===== src/rtl/comparator_pipe_if.sv =====
//------------------------------------------------------------------------------
// Module      : comparator_pipe_if
// Description : Sample/result bundle for comparator_pipe (master drives samples).
// Revision    : 1.0 - initial release
//------------------------------------------------------------------------------
`default_nettype none

interface comparator_pipe_if #(
    parameter int WIDTH = 8,
    parameter int CNT_W = 4
);
    logic             in_valid;
    logic [WIDTH-1:0] a;
    logic [WIDTH-1:0] b;
    logic             clear;
    logic             out_valid;
    logic             y;
    logic             z;
    logic             eq;
    logic [WIDTH-1:0] max_val;
    logic [CNT_W-1:0] gt_run;
    logic             gt_sat;

    modport master (
        output in_valid, a, b, clear,
        input  out_valid, y, z, eq, max_val, gt_run, gt_sat
    );

    modport slave (
        input  in_valid, a, b, clear,
        output out_valid, y, z, eq, max_val, gt_run, gt_sat
    );
endinterface

`default_nettype wire


===== src/rtl/comparator_pipe.sv =====
//------------------------------------------------------------------------------
// Module      : comparator_pipe
// Description : Registered magnitude comparator with running max and a>b run count.
// Revision    : 1.0 - initial release
//------------------------------------------------------------------------------
`default_nettype none

module comparator_pipe #(
    parameter int WIDTH  = 8,
    parameter int SIGNED = 0,
    parameter int CNT_W  = 4
) (
    input  wire logic        clk,
    input  wire logic        reset,
    comparator_pipe_if.slave bus
);

    localparam logic [WIDTH-1:0] c_one     = WIDTH'(1);
    localparam logic [WIDTH-1:0] c_max_rst = (SIGNED != 0) ? (c_one << (WIDTH - 1)) : '0;
    localparam logic [CNT_W-1:0] c_sat     = '1;

    logic             r_out_valid;
    logic             r_y;
    logic             r_z;
    logic             r_eq;
    logic [WIDTH-1:0] r_max_val;
    logic [CNT_W-1:0] r_gt_run;
    logic             r_gt_sat;

    logic             w_a_gt_b;
    logic             w_a_eq_b;
    logic             w_a_gt_max;
    logic [WIDTH-1:0] w_max_base;
    logic [CNT_W-1:0] w_run_base;
    logic [WIDTH-1:0] w_max_next;
    logic [CNT_W-1:0] w_run_next;

    assign w_a_eq_b = (bus.a == bus.b);

    generate
        if (SIGNED != 0) begin : g_signed
            assign w_a_gt_b   = $signed(bus.a) > $signed(bus.b);
            assign w_a_gt_max = $signed(bus.a) > $signed(w_max_base);
        end else begin : g_unsigned
            assign w_a_gt_b   = bus.a > bus.b;
            assign w_a_gt_max = bus.a > w_max_base;
        end
    endgenerate

    // A clear on the accepting edge makes the sample start from the cleared state.
    always_comb begin
        w_max_base = bus.clear ? c_max_rst : r_max_val;
        w_run_base = bus.clear ? '0 : r_gt_run;
        w_max_next = r_max_val;
        w_run_next = r_gt_run;
        if (bus.in_valid) begin
            if (w_a_gt_b) begin
                w_run_next = (w_run_base == c_sat) ? c_sat : w_run_base + CNT_W'(1);
            end else begin
                w_run_next = '0;
            end
            w_max_next = w_a_gt_max ? bus.a : w_max_base;
        end else if (bus.clear) begin
            w_run_next = '0;
            w_max_next = c_max_rst;
        end
    end

    always_ff @(posedge clk) begin
        if (reset) begin
            r_out_valid <= 1'b0;
            r_y         <= 1'b0;
            r_z         <= 1'b0;
            r_eq        <= 1'b0;
            r_max_val   <= c_max_rst;
            r_gt_run    <= '0;
            r_gt_sat    <= 1'b0;
        end else begin
            r_out_valid <= bus.in_valid;
            if (bus.in_valid) begin
                r_y  <= w_a_gt_b | w_a_eq_b;
                r_z  <= ~w_a_gt_b;
                r_eq <= w_a_eq_b;
            end
            r_max_val <= w_max_next;
            r_gt_run  <= w_run_next;
            r_gt_sat  <= (w_run_next == c_sat);
        end
    end

    assign bus.out_valid = r_out_valid;
    assign bus.y         = r_y;
    assign bus.z         = r_z;
    assign bus.eq        = r_eq;
    assign bus.max_val   = r_max_val;
    assign bus.gt_run    = r_gt_run;
    assign bus.gt_sat    = r_gt_sat;

endmodule

`default_nettype wire


===== src/flat_wrapper.sv =====
// flat-port wrapper written by rule: the top's interface ports become plain ports
module comparator_pipe_flat 
#(
    parameter int WIDTH  = 8,
    parameter int SIGNED = 0,
    parameter int CNT_W  = 4
)
  (clk, reset, bus_in_valid, bus_a, bus_b, bus_clear, bus_out_valid, bus_y, bus_z, bus_eq, bus_max_val, bus_gt_run, bus_gt_sat);
  comparator_pipe_if #(.WIDTH(WIDTH), .CNT_W(CNT_W)) bus_i ();
  input  wire logic clk;
  input  wire logic reset;
  input wire logic [$bits(bus_i.in_valid)-1:0] bus_in_valid;
  input wire logic [$bits(bus_i.a)-1:0] bus_a;
  input wire logic [$bits(bus_i.b)-1:0] bus_b;
  input wire logic [$bits(bus_i.clear)-1:0] bus_clear;
  output wire logic [$bits(bus_i.out_valid)-1:0] bus_out_valid;
  output wire logic [$bits(bus_i.y)-1:0] bus_y;
  output wire logic [$bits(bus_i.z)-1:0] bus_z;
  output wire logic [$bits(bus_i.eq)-1:0] bus_eq;
  output wire logic [$bits(bus_i.max_val)-1:0] bus_max_val;
  output wire logic [$bits(bus_i.gt_run)-1:0] bus_gt_run;
  output wire logic [$bits(bus_i.gt_sat)-1:0] bus_gt_sat;
  assign bus_i.in_valid = bus_in_valid;
  assign bus_i.a = bus_a;
  assign bus_i.b = bus_b;
  assign bus_i.clear = bus_clear;
  assign bus_out_valid = bus_i.out_valid;
  assign bus_y = bus_i.y;
  assign bus_z = bus_i.z;
  assign bus_eq = bus_i.eq;
  assign bus_max_val = bus_i.max_val;
  assign bus_gt_run = bus_i.gt_run;
  assign bus_gt_sat = bus_i.gt_sat;
  comparator_pipe #(.WIDTH(WIDTH), .SIGNED(SIGNED), .CNT_W(CNT_W)) u_core (.clk(clk), .reset(reset), .bus(bus_i));
endmodule

===== config.mk =====
export PLATFORM = ihp-sg13g2
export DESIGN_NAME = comparator_pipe_flat
export DESIGN_NICKNAME = d
export VERILOG_FILES = /design/src/rtl/comparator_pipe_if.sv /design/src/rtl/comparator_pipe.sv /design/src/flat_wrapper.sv
export SDC_FILE = /design/constraint.sdc
export NUM_CORES = 1
export LEC_CHECK = 0
export ABC_CLOCK_PERIOD_IN_PS = 1820
export BUFFER_PORTS_ARGS = -buffer_cell sg13g2_buf_4
export CELL_PAD_IN_SITES_DETAIL_PLACEMENT = 0
export CELL_PAD_IN_SITES_GLOBAL_PLACEMENT = 1
export CORE_MARGIN = 24
export CORE_UTILIZATION = 40
export DETAILED_ROUTE_END_ITERATION = 8
export PLACE_DENSITY = 0.84
export SYNTH_ARGS = -nofsm -noshare
export SYNTH_HDL_FRONTEND = slang
export SYNTH_SLANG_ARGS = --single-unit

===== constraint.sdc =====
create_clock -name clk -period 1.82 [get_ports clk]
set_input_delay 0.182 -clock clk [delete_from_list [all_inputs] [get_ports clk]]
set_output_delay 0.182 -clock clk [all_outputs]
set_load 0.005 [all_outputs]

After elaboration in Yosys (flattened, before gate mapping)
Cells that the tools add are included.
{"block": "word_totals", "regBits": 17, "ram_bits": 0, "mem_bits_ro": 0, "mem_count": 0, "latch_bits": 0, "output_inout_bits": 17, "elab_cells": 22, "input_bits": 20}
{"block": "classes", "eq_ne": 3, "n_div": 0, "multipliers": 0, "n_shift": 0, "add_sub_neg": 1, "mux": 7, "n_reduce_logical": 0, "bitwise": 2, "magnitude_cmp": 2}
{"operator": "$mux 8", "count": 3}
{"operator": "$gt 8x8->1", "count": 2}
{"operator": "$mux 4", "count": 4}
{"operator": "$eq 4x4->1 const B", "count": 2}
{"operator": "$eq 8x8->1", "count": 1}
{"operator": "$add 4x1->4 const B", "count": 1}
{"operator": "$not 1->1", "count": 1}
{"operator": "$or 1x1->1", "count": 1}

Logic depth before layout (Yosys ltp)
Gate-level depths: netlist of the first run.
{"block": "depth", "word_depth": 6, "depth_mapped": 7, "ltp_nobuf": 6}

Least setup slack after synthesis of the first run
Ideal clock, no wire load.
{"block": "synth_path", "path_kind": "flip-flop to flip-flop", "from": "register u_core.r_max_val[2] (netlist: u_core.bus.max_val[2])", "to": "register u_core.r_max_val[1] (netlist: u_core.bus.max_val[1])", "path_buffers": 0, "period_less_slack_ns": 1.264, "setup_ns": 0.122, "arrival_ns": 1.143, "required_time_ns": 1.698, "slack_ns": 0.556, "stages_incl_launch_ff": 7, "cell_sequence": "dfrbpq_1 -> nand2b_1 -> nand4_1 -> nand3_1 -> a221oi_1 -> nor4_2 -> mux2_1"}
{"block": "synth_via", "elab_chain_cells": 4}
{"item": "start: declaration", "line": "comparator_pipe.sv:26", "text": "logic [WIDTH-1:0] r_max_val;"}
{"item": "start signal: assignment", "line": "comparator_pipe.sv:75", "text": "r_max_val <= c_max_rst;"}
{"item": "start signal: assignment", "line": "comparator_pipe.sv:85", "text": "r_max_val <= w_max_next;"}
{"item": "$mux 8", "line": "comparator_pipe.sv:52", "text": "w_max_base = bus.clear ? c_max_rst : r_max_val;"}
{"item": "$gt 8x8->1", "line": "comparator_pipe.sv:46", "text": "assign w_a_gt_max = bus.a > w_max_base;"}
{"item": "$mux 8", "line": "comparator_pipe.sv:62", "text": "w_max_next = w_a_gt_max ? bus.a : w_max_base;"}
{"item": "$mux 8", "line": "comparator_pipe.sv:56", "text": "if (bus.in_valid) begin"}
Every way passes these cells.
A chain may end at the register's enable or synchronous reset.

Final worst setup path of the first run
{"block": "layout_path", "from": "register u_core.r_max_val[6] (netlist: u_core.bus.max_val[6])", "to": "register u_core.r_max_val[3] (netlist: u_core.bus.max_val[3])"}
Same word-level chain as after synthesis.

==> flow_summary.json, run 1 <==
{
  "clock_sinks": 17,
  "yosys_warnings": 1,
  "ff2ff_path_depth": 7,
  "ctsRootBufferMaster": "buf_4",
  "internal_power_mw": 0.721,
  "track_usage_pct": 4.99,
  "rsz0062_at_grt": "false",
  "cts_buffers": 5,
  "drv_fanout": 0,
  "grt_max_degree": 9,
  "vias": 1326,
  "fin_util_pct": 53.2,
  "yosys_most_used_dff": "dfrbpq_1",
  "antenna_found_initial": 0,
  "cap_violations": 0,
  "yosys_register_bits": 17,
  "die_h_um": 128,
  "dieArea_um2": 16300,
  "crit_fanout": 7,
  "pwr-share-clk_pct": 22.3,
  "worstMarginPinSlew_ns": 0.337,
  "grt_overflow": 0,
  "avgSynthCellArea_um2": 14.2,
  "routed_wl_um": 5370,
  "relSlewSlack_pct": 86.6,
  "max_freq_mhz": 711,
  "synth_cell_types": 32,
  "timing.rr.start": "u_core.bus.max_val[6]",
  "finalSetupTns_ns": 0,
  "numPortBuffers": 36,
  "drtAntennaViolNets": 0,
  "dp_slack_ns": 0.287,
  "hold_end": "u_core.bus.z",
  "p_sw_mw": 0.185,
  "crit_type": "reg2reg",
  "pin_count": 37,
  "crit_arrival_ns": 1.48,
  "synth_area_um2": 2530,
  "htree_num_levels": 2,
  "fp.coreArea_um2": 5990,
  "regToRegSetupSlack_ns": 0.41,
  "grt_pass1_vias": 1387,
  "grt_pass1_wl_um": 8850,
  "start_util_pct": 42.2,
  "hold_class": "in2reg",
  "hold_buffers": 0,
  "fin_crit_sh_pct": 77.3,
  "status": "completed",
  "p_per_area_nw_per_um2": 285,
  "p_leak_nw": 187,
  "cp.required_ns": 1.89,
  "metal3_length_um": 2270,
  "layout_min_cycle_time_ns": 1.41,
  "final_max_slew_viol_count": 0,
  "die_x_um": 128,
  "clkLatencyLatePin_ns": 0.19,
  "cts.repair.resized": 0,
  "hold_depth": 2,
  "seq_power_share_pct": 59.3,
  "synth-seq-area-share_pct": 32.9,
  "firstDrtPassIters": 6,
  "detail_route.vias_per_cell": 5.53,
  "route.detailed.drc": 0,
  "combinationalPowerShare_pct": 18.4,
  "clock_skew_ns": 0.00518,
  "reg2reg_to": "u_core.bus.max_val[3]",
  "placementRows": 20,
  "area_growth_pct": 25.8,
  "gp_congestion": 0.521,
  "finalNonFillerCells": 240,
  "final_nets": 259,
  "wl_per_cell_um": 22.4,
  "cts_tree": "built",
  "setup_ws_ns": 0.413,
  "min_from": "reset",
  "hpwl_um": 4320,
  "ir_drop_uv": 2890,
  "wl_metal2_um": 2960,
  "dpl.cell_count": 232,
  "startpoint_type": "flop",
  "hold_viol": 0,
  "fill_cells": 375,
  "cts_setup_buffers": 0,
  "clk_pin_slew_worst_paths_ns": 0.04,
  "power_mw": 0.905,
  "swShare_pct": 20.4,
  "drive_above_1_share_pct": 18.3,
  "syn_inst": 178,
  "finalSetupViolCount": 0,
  "cp-end-kind": "flop",
  "n_tap_cell": 0,
  "drt_iter0_drc": 46,
  "cts_buffer_depth": 2,
  "n_antenna_cell": 0,
  "dr_wl_metal4_um": 146
}
registers in the layout, summed over array words and instances (netlist names):
name                  count
u_core.bus.out_valid      1
u_core.bus.gt_sat         1
u_core.bus.y              1
u_core.bus.eq             1
u_core.bus.z              1
u_core.bus.max_val        8
u_core.bus.gt_run         4
power by group through the flow:
stage	registers [mW]	clock network [mW]	logic, mW
3_3_place_gp	0.543	0	0.167
5_1_grt	0.539	0.228	0.186
3_5_place_dp	0.543	0	0.167
4_1_cts	0.537	0.211	0.167
6_report	0.537	0.202	0.167
2_1_floorplan	0.540	0	0.106
kinds of logic (layout without fill, tap and decap cells):
family / count (synthesis) / after routing / share of synthesized area [%]
AOI/OAI and AO/OA: 32 / 32 / 13.7
xor gates and xnor gates: 5 / 5 / 2.87
buffers and inverters: 14 / 60 / 7.03
DFF: 17 / 17 / 32.9
muxes: 7 / 7 / 5.02
other: 1 / 17 / 0.287
and+or+nand+nor: 102 / 102 / 38.2
placed cells by master, fill, tap and decap left out, types with 2 or more instances in the layout:
cell type and instances:
a221oi_1 5, dfrbpq_1 17, nor2b_1 20, and2_1 7, o21ai_1 11, nand2b_1 14, a21oi_1 7, xor2_1 3
a22oi_1 2, nand3_1 4, buf_4 41, nand2_1 7, nand4_1 7, or2_1 6, inv_1 10, a21o_1 7
and3_1 4, buf_1 8, nor2_1 16, nand3b_1 3, mux2_1 7, tiehi 17, xnor2_1 2, nor4_1 9
critical path, cell delays in order, from the launching register on:
cell and delay [ns]:
dfrbpq_1 0.25, xnor2_1 0.12, nand4_1 0.16, nand3_1 0.07
a221oi_1 0.10, nor4_2 0.19, buf_1 0.21, mux2_1 0.19
area by class of cell:
class                           count  area [µm²]  share of cell area [%]
Multi-Input combinational cell    146        1510                    47.5
Sequential cell                    17         833                    26.2
Timing Repair Buffer               44         581                    18.2
Tie cell                           17         123                    3.88
Clock buffer                        5        72.6                    2.28
Inverter                            8        45.4                    1.43
Clock inverter                      3        16.3                   0.513
how the worst max path moves through the flow:
stage / start / to / slack, ns / cells past startpoint
after CTS: u_core.bus.max_val[6] / u_core.bus.max_val[5] / 0.41 / 7
after detailed placement: bus_clear / u_core.bus.max_val[5] / 0.29 / 9
after global routing: u_core.bus.max_val[5] / u_core.bus.max_val[5] / 0.26 / 7
final: u_core.bus.max_val[6] / u_core.bus.max_val[3] / 0.41 / 7
after floorplan: u_core.bus.max_val[2] / u_core.bus.max_val[1] / 0.56 / 6
after global placement: bus_clear / u_core.bus.max_val[6] / 0.30 / 9
synth_stat cells, drive strengths merged, types with 4 or more instances:
master  number  area share, %
nor2b       20            7.2
buf          6            5.2
o21ai       11            3.9
nand3        4            1.4
dfrbpq      17             33
nand4        7            3.0
a21o         7            3.5
mux2         7            5.0
and2         7            2.5
nand2        7            2.0
a21oi        7            2.5
nand2b      15            5.6
inv          8            1.8
and3         4            2.0
nor2        16            4.6
or2          6            2.2
a221oi       5            2.9
nor4        10            4.7
metrics by stage:
step / cell area [µm²] / hold WS, ns
after floorplan: 2650 / 0.290
after global placement: 3090 / 0.295
after detailed placement: 3090 / 0.294
after CTS: 3180 / 0.142
after global routing: 3180 / 0.137
final: 3180 / 0.147
layer usage:
metal   vias up  part of all wire [%]  global-route usage, %
Metal3       27                    42                   7.54
Metal1      747                     -                      -
Metal2      552                    55                   12.9
Metal5        -                     0                      0
Metal4        0                   2.7                  0.116
No activity file was read; power rests on OpenSTA's default activity.
==> inputs of run 2 (changes only) <==
--- a/config.mk
+++ b/config.mk
@@ -5,7 +5,7 @@
 export SDC_FILE = /design/constraint.sdc
 export NUM_CORES = 1
 export LEC_CHECK = 0
-export ABC_CLOCK_PERIOD_IN_PS = 1820
+export ABC_CLOCK_PERIOD_IN_PS = 1300
 export BUFFER_PORTS_ARGS = -buffer_cell sg13g2_buf_4
 export CELL_PAD_IN_SITES_DETAIL_PLACEMENT = 0
 export CELL_PAD_IN_SITES_GLOBAL_PLACEMENT = 1
==> constraint.sdc (replaced) <==
create_clock -name clk -period 1.3 [get_ports clk]
set_input_delay 0.13 -clock clk [delete_from_list [all_inputs] [get_ports clk]]
set_output_delay 0.13 -clock clk [all_outputs]
set_load 0.005 [all_outputs]
==> flow_summary.json, run 2 (synthesis gave the netlist of run 1 again) <==
{
  "status": "completed",
  "routed_wl_um": 5420,
  "drt_iter0_drc": 55,
  "layout_commonest_cell": "buf_4",
  "worstMarginPinSlew_ns": 0.272,
  "rsz0062_at_grt": "true",
  "largest_reg_flops": 8,
  "final_nets": 267,
  "final_max_slew_viol_count": 0,
  "dr_wl_metal4_um": 124,
  "area_growth_pct": 29.3,
  "grt_max_degree": 9,
  "fin_crit_sh_pct": 97.2,
  "cp-end-kind": "flop",
  "route.detailed.drc": 0,
  "die_h_um": 128,
  "hpwl_um": 4510,
  "clkLatencyLatePin_ns": 0.18,
  "hold_class": "in2reg",
  "grt_overflow": 0,
  "p_leak_nw": 183,
  "drtAntennaViolNets": 0,
  "grt_pass1_vias": 1367,
  "gp_congestion": 0.520,
  "fp.coreArea_um2": 5990,
  "max_freq_mhz": 792,
  "setup_ws_ns": 0.0368,
  "n_antenna_cell": 0,
  "numPortBuffers": 36,
  "finalSetupTns_ns": 0,
  "clock_sinks": 17,
  "track_usage_pct": 4.76,
  "clk_pin_slew_worst_paths_ns": 0.04,
  "cts_buffers": 5,
  "crit_arrival_ns": 1.33,
  "detail_route.vias_per_cell": 5.50,
  "cap_violations": 0,
  "cts_tree": "built",
  "layout_min_cycle_time_ns": 1.26,
  "top_layer": "Metal4",
  "wl_per_cell_um": 21.9,
  "ir_drop_uv": 2040,
  "cts_buffer_depth": 2,
  "crit_fanout": 7,
  "start_util_pct": 42.2,
  "cp.required_ns": 1.37,
  "crit_type": "reg2reg",
  "placementRows": 20,
  "antenna_found_initial": 0,
  "finalSetupViolCount": 0,
  "metal3_length_um": 2360,
  "htree_num_levels": 2,
  "wl_metal2_um": 2940,
  "hold_buffers": 0,
  "final_cell_mix": "buf_4, nor2b_1, tiehi",
  "hold_viol": 0,
  "p_per_area_nw_per_um2": 388,
  "dp_slack_ns": 0.0156,
  "clock_skew_ns": 0.00428,
  "fill_cells": 376,
  "drv_fanout": 0,
  "startpoint_type": "flop",
  "grt_pass1_wl_um": 8600,
  "relSlewSlack_pct": 89.2,
  "dpl.cell_count": 238,
  "power_mw": 1.27,
  "n_tap_cell": 0,
  "firstDrtPassIters": 4,
  "dieArea_um2": 16300,
  "drive_above_1_share_pct": 20.2,
  "vias": 1364,
  "die_x_um": 128,
  "finalNonFillerCells": 248,
  "ctsRootBufferMaster": "buf_4",
  "pin_count": 37
}
==> run 2: what timing repair did <==
item	in CTS	in global routing
setup buffers	0	2
resized for setup	1	2
endpoints found under the setup margin	7	7
hold endpoints to repair	0	0
pin swaps	1	5
==> run 2: final timing paths <==
path	startpoint	endpoint	slack, ns	cells past startpoint
worst max-delay path	u_core.bus.max_val[5]	u_core.bus.max_val[2]	0.04	8
worst min-delay path	reset	u_core.bus.out_valid	0.10	2
worst max register to register	u_core.bus.max_val[5]	u_core.bus.max_val[2]	0.04	8
worst min register to register	u_core.bus.y	u_core.bus.y	0.31	2
==> run 2: worst max-delay path, cell delays in order, from the launching register on <==
cell	delay, ns
dfrbpq_2	0.22
buf_1	0.09
nand2b_1	0.07
nand4_1	0.14
and3_1	0.12
nor4_1	0.18
nor4_2	0.09
buf_8	0.10
mux2_1	0.13
==> run 2: metrics by stage <==
stage	utilization (%)	hold WS [ns]	instance area, µm²
3_5_place_dp	52.8	0.298	3160
4_1_cts	54.3	0.102	3250
2_1_floorplan	-	0.285	2650
6_report	54.6	0.105	3270
5_1_grt	54.6	0.100	3270
3_3_place_gp	52.8	0.297	3160
==> run 2: cell type report <==
| cell class | count | area, µm² | area share, % |
|---|---|---|---|
| Multi-Input combinational cell | 146 | 1510 | 46.2 |
| Clock buffer | 5 | 72.6 | 2.22 |
| Inverter | 8 | 45.4 | 1.39 |
| Clock inverter | 3 | 16.3 | 0.499 |
| Tie cell | 17 | 123 | 3.77 |
| Sequential cell | 17 | 838 | 25.6 |
| Timing Repair Buffer | 52 | 664 | 20.3 |
==> run 2: power by group <==
| part | internal, mW | switching (mW) |
|---|---|---|
| Sequential | 0.736 | 0.0164 |
| Combinational | 0.136 | 0.108 |
| Clock | 0.148 | 0.123 |
| Total | 1.02 | 0.247 |
==> run 2: routing by layer <==
layer   GRT usage, %  up-vias
Metal5             0        -
Metal4         0.116        0
Metal3          7.49       23
Metal2          12.0      579
Metal1             -      762
==> inputs of run 3 (changes only) <==
--- a/config.mk
+++ b/config.mk
@@ -13,6 +13,7 @@
 export CORE_UTILIZATION = 40
 export DETAILED_ROUTE_END_ITERATION = 8
 export PLACE_DENSITY = 0.84
+export REMOVE_ABC_BUFFERS = 1
 export SYNTH_ARGS = -nofsm -noshare
 export SYNTH_HDL_FRONTEND = slang
 export SYNTH_SLANG_ARGS = --single-unit
==> flow_summary.json, run 3 (synthesis gave the netlist of run 1 again) <==
{
  "p_leak_nw": 182,
  "ir_drop_uv": 3600,
  "final_nets": 278,
  "fin_crit_sh_pct": 98.7,
  "dieArea_um2": 16300,
  "numPortBuffers": 36,
  "place_area_um2": 3230,
  "fp.coreArea_um2": 5990,
  "cts_tree": "built",
  "top_layer": "Metal4",
  "final_max_slew_viol_count": 0,
  "drv_fanout": 0,
  "hold_buffers": 0,
  "grt_pass1_vias": 1459,
  "hold_viol": 0,
  "grt_pass1_wl_um": 8920,
  "clock_skew_ns": 0.00662,
  "crit_fanout": 7,
  "wl_per_cell_um": 21.5,
  "pin_count": 37,
  "start_util_pct": 42.2,
  "die_h_um": 128,
  "finalSetupTns_ns": 0,
  "cp_cell_sequence": "nand2b_1, a221oi_1, nand4_1, a221oi_1, nor4_2, buf_8, mux2_1",
  "gp_congestion": 0.502,
  "cp.buffers_inverters": 1,
  "grt_overflow": 0,
  "rsz0062_at_grt": "true",
  "die_x_um": 128,
  "fill_cells": 351,
  "crit_arrival_ns": 1.36,
  "ctsRootBufferMaster": "buf_4",
  "p_per_area_nw_per_um2": 387,
  "layout_commonest_cell": "buf_4",
  "drt_iter0_drc": 91,
  "layout_min_cycle_time_ns": 1.28,
  "drive_above_1_share_pct": 18.9,
  "vias": 1389,
  "antenna_found_initial": 0,
  "worstMarginPinSlew_ns": 0.291,
  "cp_slowest_cell": "dfrbpq_2",
  "htree_num_levels": 2,
  "largest_reg_flops": 8,
  "cp-end-kind": "flop",
  "n_antenna_cell": 0,
  "cap_violations": 0,
  "route.detailed.drc": 0,
  "wl_metal2_um": 3340,
  "max_freq_mhz": 779,
  "clkLatencyLatePin_ns": 0.19,
  "cts_buffer_depth": 2,
  "relSlewSlack_pct": 88.4,
  "clock_sinks": 17,
  "status": "completed",
  "dr_wl_metal4_um": 59,
  "slowest_delay_ns": 0.22,
  "startpoint_type": "flop",
  "grt_max_degree": 9,
  "n_tap_cell": 0,
  "metal3_length_um": 2180,
  "finalSetupViolCount": 0,
  "final_cell_mix": "buf_4, buf_1, nor2b_1",
  "detail_route.vias_per_cell": 5.36,
  "cpMostUsedCell": "a221oi_1",
  "track_usage_pct": 4.98,
  "hpwl_um": 4470,
  "clk_pin_slew_worst_paths_ns": 0.04,
  "crit_type": "reg2reg",
  "routed_wl_um": 5580,
  "hold_class": "in2reg",
  "placementRows": 20,
  "crit_family": "compound AO/OA/AOI/OAI gates",
  "drtAntennaViolNets": 0,
  "area_growth_pct": 32.8,
  "finalInstanceArea_um2": 3360,
  "cp.required_ns": 1.38,
  "cts_buffers": 5,
  "firstDrtPassIters": 4
}
run 3: cell types whose count changed in the layout (fill, tap and decap cells not counted), sizes merged:
cell  before  now
buf       57   68
run 3: path summary, 6_finish.rpt:
kind	slack [ns]	cells after the start	startpoint	end
setup / recovery	0.02	7	u_core.bus.max_val[5]	u_core.bus.max_val[5]
hold / removal	0.11	2	reset	u_core.bus.max_val[7]
setup reg to reg	0.02	7	u_core.bus.max_val[5]	u_core.bus.max_val[5]
hold reg to reg	0.31	2	u_core.bus.y	u_core.bus.y
run 3: what timing repair did:
item / 4_1_cts / 5_1_grt
setup endpoints to repair: 7 / 7
setup buffers: 2 / 1
resized for setup: 2 / 0
pin swaps: 3 / 4
run 3: worst register-to-register path, delay by kind of cell (launching register included):
| family | cells | stage delay, ns |
|---|---|---|
| mux | 1 | 0.13 |
| compound gates | 2 | 0.40 |
| buf+inv | 1 | 0.10 |
| flops | 1 | 0.22 |
| simple gates | 3 | 0.32 |
run 3: final cells by class:
cell class | instances | area (µm²) | area share [%]
clock buffer | 5 | 72.6 | 2.16
clock inverter | 3 | 16.3 | 0.486
inverter | 8 | 45.4 | 1.35
multi-input combinational | 146 | 1510 | 45.0
sequential | 17 | 836 | 24.9
tie | 17 | 123 | 3.67
timing repair buffer | 63 | 753 | 22.4
run 3: layer usage:
| metal | up-vias | GRT usage (%) |
|---|---|---|
| Metal4 | 0 | 0 |
| Metal3 | 14 | 7.14 |
| Metal2 | 592 | 13.5 |
| Metal5 | - | 0 |
| Metal1 | 783 | - |
run 3: per-stage QoR:
stage	utilization (%)	power, mW	hold WS (ns)	worst slack, ns	instances
3_5_place_dp	53.9	1.01	0.300	-0.153	248
2_1_floorplan	-	0.879	0.183	0.0355	188
5_1_grt	56.1	1.36	0.104	-0.0663	259
4_1_cts	56.0	1.31	0.107	0.0113	258
3_3_place_gp	53.9	1.01	0.300	-0.156	248
6_report	56.1	1.30	0.107	0.0165	259
run 3: power breakdown:
group          total (mW)  switching (mW)  internal (mW)
clock network       0.291           0.143          0.148
logic               0.257           0.114          0.144
registers           0.750          0.0152          0.735
total                1.30           0.272           1.03
